## src/rtl/cpu_pkg.sv

```systemverilog
// Shared types and constants for the ALU sequencer: FSM states, instruction
// field layout and the LDI opcode.
package cpu_pkg;

    typedef enum logic [1:0] {
        ST_IDLE   = 2'd0,
        ST_DECODE = 2'd1,
        ST_EXEC   = 2'd2,
        ST_WB     = 2'd3
    } state_t;

    localparam logic [3:0] OP_LDI = 4'hF;

    localparam int INSTR_W = 16;
    localparam int OPC_MSB = 15;
    localparam int OPC_LSB = 12;
    localparam int RD_MSB  = 11;
    localparam int RD_LSB  = 9;
    localparam int RS1_MSB = 8;
    localparam int RS1_LSB = 6;
    localparam int RS2_MSB = 5;
    localparam int RS2_LSB = 3;
    localparam int CIN_BIT = 1;
    localparam int BIN_BIT = 0;
    localparam int IMM_W   = 9;

    // Packed so that a raw instruction word casts straight onto the fields.
    typedef struct packed {
        logic [3:0] opcode;
        logic [2:0] rd;
        logic [2:0] rs1;
        logic [2:0] rs2;
        logic       rsvd;
        logic       cin;
        logic       bin;
    } instr_t;

    // LDI immediate is the low nine bits, overlapping rs1/rs2/flag fields.
    function automatic logic [IMM_W-1:0] ldi_imm(input instr_t ins);
        return {ins.rs1, ins.rs2, ins.rsvd, ins.cin, ins.bin};
    endfunction

endpackage

```

## src/rtl/cpu_regfile.sv

```systemverilog
// 8-entry register file: two operand read ports plus a debug read port, one
// synchronous write port; r0 is hard-wired to zero.
module cpu_regfile #(
    parameter int WIDTH = 16
) (
    input  logic             clk,
    input  logic             rst_n,
    input  logic [2:0]       rs1_addr,
    output logic [WIDTH-1:0] rs1_data,
    input  logic [2:0]       rs2_addr,
    output logic [WIDTH-1:0] rs2_data,
    input  logic [2:0]       dbg_addr,
    output logic [WIDTH-1:0] dbg_data,
    input  logic             wr_en,
    input  logic [2:0]       wr_addr,
    input  logic [WIDTH-1:0] wr_data
);

    logic [WIDTH-1:0]            regs [8];
    logic [2:0][2:0]             rd_addr;
    logic [2:0][WIDTH-1:0]       rd_data;

    // Entry 0 is cleared at reset and never written, so it always reads 0.
    always_ff @(posedge clk or negedge rst_n) begin
        if (!rst_n) begin
            for (int i = 0; i < 8; i++) begin
                regs[i] <= '0;
            end
        end else if (wr_en && (wr_addr != 3'd0)) begin
            regs[wr_addr] <= wr_data;
        end
    end

    assign rd_addr[0] = rs1_addr;
    assign rd_addr[1] = rs2_addr;
    assign rd_addr[2] = dbg_addr;

    for (genvar gi = 0; gi < 3; gi++) begin : g_rd_port
        assign rd_data[gi] = (rd_addr[gi] == 3'd0) ? '0 : regs[rd_addr[gi]];
    end

    assign rs1_data = rd_data[0];
    assign rs2_data = rd_data[1];
    assign dbg_data = rd_data[2];

endmodule

```

## src/rtl/alu_seq_ctrl.sv

```systemverilog
// Multi-cycle sequencer for the 16-bit combinational ALU: accepts one
// instruction, drives the ALU from registers and writes the result back.
module alu_seq_ctrl
    import cpu_pkg::*;
#(
    parameter int WIDTH = 16
) (
    input  logic               clk,
    input  logic               rst_n,
    input  logic               instr_valid,
    input  logic [15:0]        instr,
    output logic               instr_ready,
    output logic [3:0]         alu_op,
    output logic [WIDTH-1:0]   alu_a,
    output logic [WIDTH-1:0]   alu_b,
    output logic               alu_cin,
    output logic               alu_bin,
    input  logic [WIDTH-1:0]   alu_result,
    output logic               done,
    output logic [WIDTH-1:0]   done_data,
    input  logic [2:0]         dbg_addr,
    output logic [WIDTH-1:0]   dbg_data
);

    state_t             state_reg;
    state_t             state_next;
    instr_t             instr_reg;
    logic               instr_ready_reg;
    logic               done_reg;
    logic [WIDTH-1:0]   done_data_reg;
    logic [3:0]         alu_op_reg;
    logic [WIDTH-1:0]   alu_a_reg;
    logic [WIDTH-1:0]   alu_b_reg;
    logic               alu_cin_reg;
    logic               alu_bin_reg;

    logic [WIDTH-1:0]   rs1_data;
    logic [WIDTH-1:0]   rs2_data;
    logic               accept;
    logic               is_ldi;
    logic               wr_en;

    assign accept = instr_valid && instr_ready_reg;
    assign is_ldi = (instr_reg.opcode == OP_LDI);
    assign wr_en  = (state_reg == ST_WB);

    always_comb begin
        state_next = state_reg;
        case (state_reg)
            ST_IDLE:   if (accept) state_next = ST_DECODE;
            ST_DECODE: state_next = is_ldi ? ST_WB : ST_EXEC;
            ST_EXEC:   state_next = ST_WB;
            ST_WB:     state_next = ST_IDLE;
            default:   state_next = ST_IDLE;
        endcase
    end

    // Ready and done are derived from the next state so both are plain flops.
    always_ff @(posedge clk or negedge rst_n) begin
        if (!rst_n) begin
            state_reg       <= ST_IDLE;
            instr_ready_reg <= 1'b1;
            done_reg        <= 1'b0;
        end else begin
            state_reg       <= state_next;
            instr_ready_reg <= (state_next == ST_IDLE);
            done_reg        <= (state_next == ST_WB);
        end
    end

    always_ff @(posedge clk or negedge rst_n) begin
        if (!rst_n) begin
            instr_reg <= '0;
        end else if (accept) begin
            instr_reg <= instr_t'(instr);
        end
    end

    // ALU operands change only when leaving DECODE for EXEC.
    always_ff @(posedge clk or negedge rst_n) begin
        if (!rst_n) begin
            alu_op_reg  <= '0;
            alu_a_reg   <= '0;
            alu_b_reg   <= '0;
            alu_cin_reg <= 1'b0;
            alu_bin_reg <= 1'b0;
        end else if ((state_reg == ST_DECODE) && !is_ldi) begin
            alu_op_reg  <= instr_reg.opcode;
            alu_a_reg   <= rs1_data;
            alu_b_reg   <= rs2_data;
            alu_cin_reg <= instr_reg.cin;
            alu_bin_reg <= instr_reg.bin;
        end
    end

    // done_data doubles as the write-back register and holds after retire.
    always_ff @(posedge clk or negedge rst_n) begin
        if (!rst_n) begin
            done_data_reg <= '0;
        end else if ((state_reg == ST_DECODE) && is_ldi) begin
            done_data_reg <= WIDTH'(ldi_imm(instr_reg));
        end else if (state_reg == ST_EXEC) begin
            done_data_reg <= alu_result;
        end
    end

    cpu_regfile #(
        .WIDTH (WIDTH)
    ) u_regfile (
        .clk      (clk),
        .rst_n    (rst_n),
        .rs1_addr (instr_reg.rs1),
        .rs1_data (rs1_data),
        .rs2_addr (instr_reg.rs2),
        .rs2_data (rs2_data),
        .dbg_addr (dbg_addr),
        .dbg_data (dbg_data),
        .wr_en    (wr_en),
        .wr_addr  (instr_reg.rd),
        .wr_data  (done_data_reg)
    );

    assign instr_ready = instr_ready_reg;
    assign done        = done_reg;
    assign done_data   = done_data_reg;
    assign alu_op      = alu_op_reg;
    assign alu_a       = alu_a_reg;
    assign alu_b       = alu_b_reg;
    assign alu_cin     = alu_cin_reg;
    assign alu_bin     = alu_bin_reg;

endmodule
```

## config.mk

```make
export PLATFORM = ihp-sg13g2
export DESIGN_NAME = alu_seq_ctrl
export DESIGN_NICKNAME = d
export VERILOG_FILES = /design/src/rtl/cpu_pkg.sv /design/src/rtl/cpu_regfile.sv /design/src/rtl/alu_seq_ctrl.sv
export SDC_FILE = /design/constraint.sdc
export NUM_CORES = 1
export LEC_CHECK = 0
export ABC_AREA = 0
export BUFFER_PORTS_ARGS = -buffer_cell sg13g2_buf_2
export CORE_ASPECT_RATIO = 0.8
export CORE_MARGIN = 20
export CORE_UTILIZATION = 40
export DETAILED_ROUTE_END_ITERATION = 12
export GPL_TIMING_DRIVEN = 1
export SLEW_MARGIN = 40
export SYNTH_ARGS = -nofsm -noshare
export SYNTH_HDL_FRONTEND = slang
export SYNTH_SLANG_ARGS = --single-unit
export TNS_END_PERCENT = 30
```

## constraint.sdc

```tcl
create_clock -name clk -period 1.1 [get_ports clk]
set_clock_uncertainty 0.2 [all_clocks]
set_input_delay 0.055 -clock clk [delete_from_list [all_inputs] [get_ports clk]]
set_output_delay 0.055 -clock clk [all_outputs]
set_load 0.05 [all_outputs]
```

==> summary.txt, run 1 <==
Status - finished, violations left
Violated checks - max-fanout violations, negative setup slack
Average wire length per cell after detail routing - 35.4 um
Proportion of layout cells with a drive suffix above 1 - 36.6%
Relative max-transition margin - 90.7%
Power density of the placed cells - 1490 mW/mm^2
Placement Cell Area - 0.0209 mm^2
Peak Freq - 747 MHz
Placed Instances - 1113
Fraction of synthesized cell area taken by the top area cell type - 50.4%
Synthesized area per cell - 21.1 um^2
Root buffer cell - buf_8
Width of the chip - 278 um
Post-synth top area cell - dfrbpq_1
Chip height - 230 um
Diodes inserted - 0
Number of setup violations in the final report - 181
Routability-driven placement congestion ratio - 0.509
Critical-path cell list - buf_2, mux2_1, a221oi_1, a21oi_2, buf_8
Growth of design area from synthesis to finish - 40.7%
Largest voltage drop on the vdd net - 0.0760 V
Startpoint kind of the worst setup timing path - flip-flop
Top FF cell, synth - dfrbpq_1
Starting utilization of the core area - 41.1%
Top cells by area, synth - dfrbpq_1, mux2_1, mux4_1
Setup ws final - -238 ps
Routed via count - 8294
Critical Path Max Stage Delay - 170 ps
Well-Tap Cells - 0
Max-fanout violation count - 1
Worst Max-Slew Pin Slew - 233 ps
Crit path buf inv count - 2
Final count of hold timing violations - 0
Crit path max-delay cell type - dfrbpq_1
Count of unresolved DRC violations after routing - 0
CP required - 840 ps
Clock tree from TritonCTS - done
Count of mapped cells out of synthesis - 858
Die Area - 0.0639 mm^2
Via count normalized by instance count - 6.42
Core Footprint - 0.0439 mm^2
Synthesized cell area - 0.0181 mm^2
Final instance area - 0.0254 mm^2
Flip-flop count of the largest register after layout - 112
Number of antenna violations at the first check in global routing - 0
Distinct cell type count after synthesis - 26
Register name with the most flops - u_regfile.regs
Number of nets with antenna violations after detailed routing - 0
Count of boundary I/O pins - 110
Worst hold margin - 21.8 ps
Total count of max-transition violations in the final report - 0
Synthesized net count - 896
Final worst-path cycle share - 122%
Detailed Route Iter0 Violations - 442
Unrepaired setup endpoints after global routing - true
YS warnings - 1
DPL Wire Length - 33200 um
Initial DRT Pass Iterations - 4
Sequential-to-total area share from yosys stat - 50.4%
Largest net degree at the start of global routing - 17
Sum of routed wire length over all layers - 45800 um
Number of sinks on the clock net - 186
Wire length of the first global-routing pass - 66900 um
Crit path capture type - output pin
Metal2 Routed Length - 23100 um
CP top delay family - compound AO/OA/AOI/OAI gates
Post-route insts no fill - 1292
Clock Latency Late Sink - 380 ps
Number of global-route vias before repair - 8780
Maximum root-to-sink buffer count - 3
Detailed-routed wire length on Metal3 - 21400 um
Final Critical Period - 1340 ps
Critical path class - reg -> out
Class of the worst hold path - in -> reg
CP Data Arrival Time - 1080 ps
Clock input transition at the sequential cells of the worst setup and hold paths - 30 ps
Peak fanout along the critical path - 2
FP Rows - 49
Total track usage - 9.32%
Clock buffer count from CTS - 49
Maximum Capacitance Violations - 0
Overflow left after global routing - 0
Leakage power figure - 1430 nW
Total of buffers placed on input and output ports - 109
Metal4 WL post-DR - 1210 um
Post-layout nets - 1325
Highest routed metal layer - Metal5
H-Tree Depth - 5
Synth Register Bits - 186
-- path summary, 6_finish.rpt --
check                                   start                 end  slack (ps)  cells past startpoint
min in group asynchronous               rst_n  u_regfile.regs[51]         110                      3
min reg2reg                         alu_b[14]           alu_b[14]          80                      2
max reg2reg                      state_reg[0]  u_regfile.regs[12]        -150                      6
min                            alu_result[13]       done_data[13]          20                      4
max in group asynchronous               rst_n  u_regfile.regs[28]         250                      5
max                        u_regfile.regs[61]        dbg_data[13]        -240                      5
-- metrics by stage --
step                      power [mW]  setup TNS (ps)  worst slack, ps  util [%]
after floorplan                 23.5            -814            -38.8         -
after detailed placement        28.3          -28530             -498      47.6
after global routing            39.4          -27820             -317      57.9
final                           37.9          -16350             -238      57.9
after CTS                       36.8          -14180             -275      56.0
after global placement          28.1          -24430             -206      47.6
-- worst min-delay path, stage by stage --
cell           delay (ps)
dlygate4sd3_1         360
buf_2                  80
nand2_1                30
o21ai_1                30
-- routing by layer --
| layer | global-route usage, % | vias up |
|---|---|---|
| Metal1 | - | 4145 |
| Metal2 | 21.8 | 3963 |
| Metal3 | 16.0 | 182 |
| Metal4 | 0.172 | 4 |
| Metal5 | 0 | - |
-- cells in the mapped netlist, drive strengths merged (14+ instances only) --
cell type    n
mux2       219
dfrbpq     186
buf         92
o21ai       78
inv         44
a221oi      42
a22oi       42
nand2       35
a21oi       31
nand2b      22
nor2b       20
mux4        19
nor2        14
-- layout make-up --
| cell class | instances | area (um^2) |
|---|---|---|
| fillers | 2154 | 18500 |
| multi-input cells | 536 | 7780 |
| inverters | 44 | 245 |
| repair buffers | 470 | 6550 |
| clock buffers | 50 | 1510 |
| flip-flops and latches | 186 | 9300 |
| clock inverters | 6 | 32.7 |
-- what timing repair did --
| action | in CTS | in global routing |
|---|---|---|
| pin swaps | 47 | 53 |
| setup endpoints to repair | 196 | 196 |
| endpoints found under the hold margin | 139 | 11 |
| setup buffers | 60 | 24 |
| hold buffers | 35 | 11 |
| gates resized for setup | 222 | 75 |
-- placed cells by master (no fill, tap or decap) --
master / count
mux2_1: 219
buf_1: 142
buf_8: 135
buf_2: 133
dfrbpq_2: 103
dfrbpq_1: 83
o21ai_1: 78
inv_1: 47
dlygate4sd3_1: 46
a221oi_1: 42
a22oi_1: 42
nand2_1: 33
buf_4: 33
buf_16: 31
nand2b_1: 22
mux4_1: 19
a21oi_1: 16
a21oi_2: 15
nor2b_1: 13
nor2b_2: 7
nor2_2: 7
nor2_1: 7
or2_1: 3
and2_1: 3
inv_2: 3
nand2_2: 2
and2_2: 2
nand4_1: 1
nor3_2: 1
or2_2: 1
nand3_1: 1
nand3b_1: 1
or3_1: 1
-- kinds of logic (layout without fill, tap and decap cells) --
group           Yosys count  count (layout)  share of synthesized area (%)
mux                     238             238                           26.0
compound gates          193             193                           11.4
flops                   186             186                           50.4
buf+inv                 136             570                           7.26
simple gates            105             105                           4.92
-- report_power, final --
part | internal [mW] | total, mW | switching, mW
registers | 13.7 | 15.6 | 1.92
clock network | 4.34 | 6.54 | 2.20
logic | 8.49 | 15.7 | 7.19
Power figures use the tool's default switching activity.
==> run 2, diff against run 1 <==
--- a/config.mk
+++ b/config.mk
@@ -7,11 +7,14 @@
 export LEC_CHECK = 0
 export ABC_AREA = 0
 export BUFFER_PORTS_ARGS = -buffer_cell sg13g2_buf_2
+export CELL_PAD_IN_SITES_DETAIL_PLACEMENT = 1
+export CELL_PAD_IN_SITES_GLOBAL_PLACEMENT = 1
 export CORE_ASPECT_RATIO = 0.8
 export CORE_MARGIN = 20
 export CORE_UTILIZATION = 40
 export DETAILED_ROUTE_END_ITERATION = 12
 export GPL_TIMING_DRIVEN = 1
+export PLACE_DENSITY_LB_ADDON = 0.1
 export SLEW_MARGIN = 40
 export SYNTH_ARGS = -nofsm -noshare
 export SYNTH_HDL_FRONTEND = slang
==> run 2 against run 1 <==
First-iteration DRC count rose by 3.2%. Highest routed layer is now Metal4. Clock power is 0.8% higher. The run still ends with max-fanout violations, negative setup slack unresolved. Global-route usage grew 1.3 points. Sequential cell count did not move.
==> summary.txt, run 2 (synthesized netlist as in run 1, its figures left out) <==
Final count of hold timing violations - 0
Via count normalized by instance count - 6.72
Power density of the placed cells - 1520 mW/mm^2
DPL Wire Length - 37500 um
Flip-flop count of the largest register after layout - 112
Wire length of the first global-routing pass - 76000 um
Maximum Capacitance Violations - 0
Die Area - 0.0639 mm^2
Number of cell instances on the worst register-to-register path - 7
Relative max-transition margin - 89.3%
H-Tree Depth - 5
Number of global-route vias before repair - 9097
Reg-to-reg setup timing slack - -210 ps
Sum of routed wire length over all layers - 51600 um
FP Rows - 49
Clock tree from TritonCTS - done
Worst Max-Slew Pin Slew - 268 ps
Critical path class - reg -> out
Largest net degree at the start of global routing - 17
Chip height - 230 um
Setup ws final - -269 ps
Leakage power figure - 1320 nW
Starting utilization of the core area - 41.1%
Clock Latency Late Sink - 380 ps
Number of antenna violations at the first check in global routing - 0
Count of unresolved DRC violations after routing - 0
Core Footprint - 0.0439 mm^2
Endpoint of the lowest-slack register-to-register path - done_data[12]
Crit path capture type - output pin
CP required - 840 ps
Peak Freq - 731 MHz
GRT Metal2 Usage - 27.5%
Final worst-path cycle share - 124%
Placed Instances - 1095
Well-Tap Cells - 0
Leading cell type in the layout, fill and taps excluded - mux2_1
Worst hold margin - 16.5 ps
Growth of design area from synthesis to finish - 38.4%
Critical Path End - dbg_data[15]
Violated checks - max-fanout violations, negative setup slack
Routed via count - 8403
Width of the chip - 278 um
Total of buffers placed on input and output ports - 109
Unrepaired setup endpoints after global routing - true
Register name with the most flops - u_regfile.regs
Critical-path cell list - mux2_1, a22oi_1, o21ai_1, buf_4
Number of nets with antenna violations after detailed routing - 0
Final Critical Period - 1370 ps
Critical Path Max Stage Delay - 190 ps
Total track usage - 10.7%
Global-route Metal4 utilization - 0.269%
R2r startpoint - instr_reg[14]
Total count of max-transition violations in the final report - 0
Clock buffer count from CTS - 49
Startpoint kind of the worst setup timing path - flip-flop
Crit path max-delay cell type - dfrbpq_2
Status - finished, violations left
Average wire length per cell after detail routing - 41.3 um
Beginning of the worst hold path - alu_result[11]
Largest voltage drop on the vdd net - 0.0205 V
Post-route insts no fill - 1250
Post-layout nets - 1283
Diodes inserted - 0
Root buffer cell - buf_8
Commonest cells after routing, fill and taps aside - mux2_1, buf_1, buf_8
Routability-driven placement congestion ratio - 0.497
Metal3 demand-to-capacity share in global routing - 16.2%
Busiest layer in global routing - Metal2
Worst setup path startpoint - u_regfile.regs[63]
Class of the worst hold path - in -> reg
Initial DRT Pass Iterations - 5
Maximum root-to-sink buffer count - 3
Overflow left after global routing - 0
WHS Path Cells - 4
Proportion of layout cells with a drive suffix above 1 - 37.3%
Number of setup violations in the final report - 162
Count of boundary I/O pins - 110
Number of sinks on the clock net - 186
Max-fanout violation count - 1
Clock input transition at the sequential cells of the worst setup and hold paths - 30 ps
Detailed Route Iter0 Violations - 456
Peak fanout along the critical path - 2
CP Data Arrival Time - 1110 ps
Aggregate negative setup slack - -15790 ps
[run 2: cell count changes in the layout (fill, tap and decap cells not counted), moves of 8 or more]
cell	previous run	this run
dlygate4sd3_1	46	38
dfrbpq_1	83	74
dfrbpq_2	103	112
buf_8	135	122
buf_1	142	126
buf_2	133	120
[run 2: worst min-delay path by stage]
stage | end | slack, ps
detailed placement | done_data[11] | 20
global route | instr_reg[14] | 2
finish | done_data[11] | 20
CTS | done_data[11] | 0.8
global placement | done_data[11] | 20
floorplan | alu_a[0] | -50
[run 2: power by group]
| group | switching [mW] | internal [mW] |
|---|---|---|
| registers | 2.05 | 13.7 |
| logic | 7.42 | 8.09 |
| clock network | 2.25 | 4.35 |
[run 2: cell type report]
class / instances / area, um^2
inverters: 44 / 243
repair buffers: 428 / 6110
clock inverters: 6 / 32.7
clock buffers: 50 / 1510
fillers: 2588 / 18900
multi-input cells: 536 / 7790
flip-flops and latches: 186 / 9320
[run 2: per-layer routing]
| layer | part of all wire [%] | routed length [um] | up-vias |
|---|---|---|---|
| Metal5 | 0 | 0 | - |
| Metal4 | 2.9 | 1510 | 0 |
| Metal3 | 43 | 22000 | 168 |
| Metal2 | 55 | 28100 | 4164 |
| Metal1 | - | - | 4071 |
[run 2: metrics by stage]
| step | setup slack, ps | utilization [%] | power (mW) | cell area, um^2 |
|---|---|---|---|---|
| 3_5_place_dp | -244 | 48.3 | 28.9 | 21200 |
| 5_1_grt | -302 | 56.9 | 39.5 | 25000 |
| 4_1_cts | -274 | 56.2 | 37.3 | 24700 |
| 2_1_floorplan | -38.8 | - | 23.5 | 18200 |
| 3_3_place_gp | -223 | 48.3 | 28.5 | 21200 |
| 6_report | -269 | 56.9 | 37.9 | 25000 |
[run 2: timing repair]
| action | in CTS | in global routing |
|---|---|---|
| pin swaps | 31 | 21 |
| gates cloned | 0 | 0 |
| setup endpoints to repair | 201 | 187 |
| setup buffers | 48 | 14 |
| resized for setup | 196 | 44 |
| hold endpoints to repair | 64 | 0 |
| hold buffers | 38 | 0 |
[run 2: worst max-delay path, delay by kind of cell, from the launching register on]
kind                   cells  cell delay [ps]
AOI/OAI and AO/OA          2              260
DFF                        1              190
buffers and inverters      1              190
muxes                      1               90
==> run 3, diff against run 2 <==
--- a/config.mk
+++ b/config.mk
@@ -9,9 +9,7 @@
 export BUFFER_PORTS_ARGS = -buffer_cell sg13g2_buf_2
 export CELL_PAD_IN_SITES_DETAIL_PLACEMENT = 1
 export CELL_PAD_IN_SITES_GLOBAL_PLACEMENT = 1
-export CORE_ASPECT_RATIO = 0.8
-export CORE_MARGIN = 20
-export CORE_UTILIZATION = 40
+export CORE_UTILIZATION = 44
 export DETAILED_ROUTE_END_ITERATION = 12
 export GPL_TIMING_DRIVEN = 1
 export PLACE_DENSITY_LB_ADDON = 0.1
==> run 3 against run 2 <==
The run still ends with max-fanout violations, negative setup slack unresolved. Cell area increased by 0.41%. Die area decreased by 12%. Fmax increased by 2.4%. Combinational power increased by 3%. Sequential power about the same. Power increased by 0.85%. Clock power decreased by 0.6%. Critical path depth unchanged. Count of clock-buffer cells in the layout decreased by 1. First-iteration DRC count increased by 8.6%. Utilization increased by 5.1 points. Via count increased by 0.37%. Largest cell class unchanged.
==> summary.txt, run 3 (synthesized netlist as in run 1, its figures left out) <==
Chip height - 238 um
Post-route insts no fill - 1249
Post-layout util - 62.0%
Final worst-path cycle share - 122%
CP Data Arrival Time - 1080 ps
Flip-flop count of the largest register after layout - 112
Width of the chip - 238 um
Worst hold margin - 23.2 ps
Largest voltage drop on the vdd net - 0.0254 V
Peak fanout along the critical path - 2
Sequential cell fraction of total power - 41.1%
Die Area - 0.0565 mm^2
Commonest cells after routing, fill and taps aside - mux2_1, buf_8, buf_1
Count of boundary I/O pins - 110
Clock input transition at the sequential cells of the worst setup and hold paths - 30 ps
Combinational share of power - 41.7%
Number of global-route vias before repair - 9008
Unrepaired setup endpoints after global routing - true
Max-fanout violation count - 1
Internal Power - 26.5 mW
Leakage power figure - 1100 nW
Clock share of power - 17.1%
Post-layout nets - 1283
Root buffer cell - buf_8
Via count normalized by instance count - 6.75
Overflow left after global routing - 0
Initial DRT Pass Iterations - 5
Number of antenna violations at the first check in global routing - 0
Detailed-routed wire length on Metal3 - 20000 um
Count of unresolved DRC violations after routing - 0
Final Critical Period - 1340 ps
Routed via count - 8434
Final count of hold timing violations - 0
Number of nets with antenna violations after detailed routing - 0
CP required - 840 ps
Crit path capture type - output pin
Status - finished, violations left
Leading cell type in the layout, fill and taps excluded - mux2_1
Power density of the placed cells - 1520 mW/mm^2
Maximum Capacitance Violations - 0
Number of setup violations in the final report - 177
Core Footprint - 0.0405 mm^2
Startpoint kind of the worst setup timing path - flip-flop
Psw - 11.7 mW
Metal2 Routed Length - 27300 um
H-Tree Depth - 5
Diodes inserted - 0
Register name with the most flops - u_regfile.regs
Total track usage - 11.2%
Growth of design area from synthesis to finish - 39.0%
Placed Instances - 1083
Total count of max-transition violations in the final report - 0
Critical path class - reg -> out
Average wire length per cell after detail routing - 39.2 um
Largest net degree at the start of global routing - 17
Wire length of the first global-routing pass - 72800 um
DPL Wire Length - 35100 um
Relative max-transition margin - 90.1%
Proportion of layout cells with a drive suffix above 1 - 36.7%
Clock tree from TritonCTS - done
FP Rows - 53
Sum of routed wire length over all layers - 49000 um
Clock Latency Late Sink - 380 ps
Class of the worst hold path - in -> reg
Switching share of total power - 30.6%
Worst Max-Slew Pin Slew - 248 ps
Violated checks - max-fanout violations, negative setup slack
Total of buffers placed on input and output ports - 109
Well-Tap Cells - 0
Number of sinks on the clock net - 186
Routability-driven placement congestion ratio - 0.497
Starting utilization of the core area - 44.6%
Metal4 WL post-DR - 1670 um
Detailed Route Iter0 Violations - 495
Peak Freq - 748 MHz
Maximum root-to-sink buffer count - 3
Clock buffer count from CTS - 49
Setup ws final - -237 ps
run 3: cell count changes in the layout (fill, tap and decap cells not counted), sizes merged:
cell         previous run  this run
buf                   440       441
dlygate4sd3            38        36
run 3: critical path: stages (launching register included):
cell      delay, ps
dfrbpq_2        190
mux2_1          110
a221oi_1        190
a21oi_2         110
buf_8           120
run 3: power by group through the flow:
stage                     Clock, mW  Sequential [mW]  Combinational [mW]
after floorplan                   0             15.9                7.65
after global placement            0             15.4                12.6
after detailed placement          0             15.6                12.9
after CTS                      6.55             15.6                15.2
after global routing           6.86             16.0                16.9
final                          6.55             15.7                16.0
run 3: metal layers:
layer / part of all wire [%] / track usage (%)
Metal5: 0 / 0
Metal4: 3.4 / 0.336
Metal3: 41 / 16.4
Metal2: 56 / 29.6
run 3: worst paths after layout:
path / start / end / slack, ps / cells past startpoint
worst max register to register: instr_reg[7] / alu_a[11] / -190 / 6
worst min-delay path: alu_result[12] / done_data[12] / 20 / 4
min in group asynchronous: rst_n / instr_reg[1] / 150 / 2
worst max-delay path: u_regfile.regs[52] / dbg_data[4] / -240 / 4
worst min register to register: alu_b[15] / alu_b[15] / 90 / 2
max in group asynchronous: rst_n / instr_reg[13] / 140 / 4
run 3: through the flow:
stage               total power, mW  TNS, ps  setup slack [ps]  instance area [um^2]
global route                   39.8   -24270              -293                 25100
finish                         38.2   -13330              -237                 25100
global placement               28.1   -18210              -199                 20800
floorplan                      23.5     -814             -38.8                 18200
detailed placement             28.5   -23690              -249                 20800
CTS                            37.3   -15710              -254                 24600
run 3: final cells by class:
class                   instances  area [um^2]
fillers                      2311        15400
inverters                      44          241
multi-input cells             536         7810
flip-flops and latches        186         9290
clock buffers                  49         1500
clock inverters                 6         32.7
repair buffers                428         6230
run 3: timing repair:
action	in CTS	in global routing
gates cloned	0	0
endpoints found under the hold margin	74	0
gates resized for setup	230	62
pin swaps	52	52
hold buffers	36	0
endpoints found under the setup margin	201	190
setup buffers	58	18
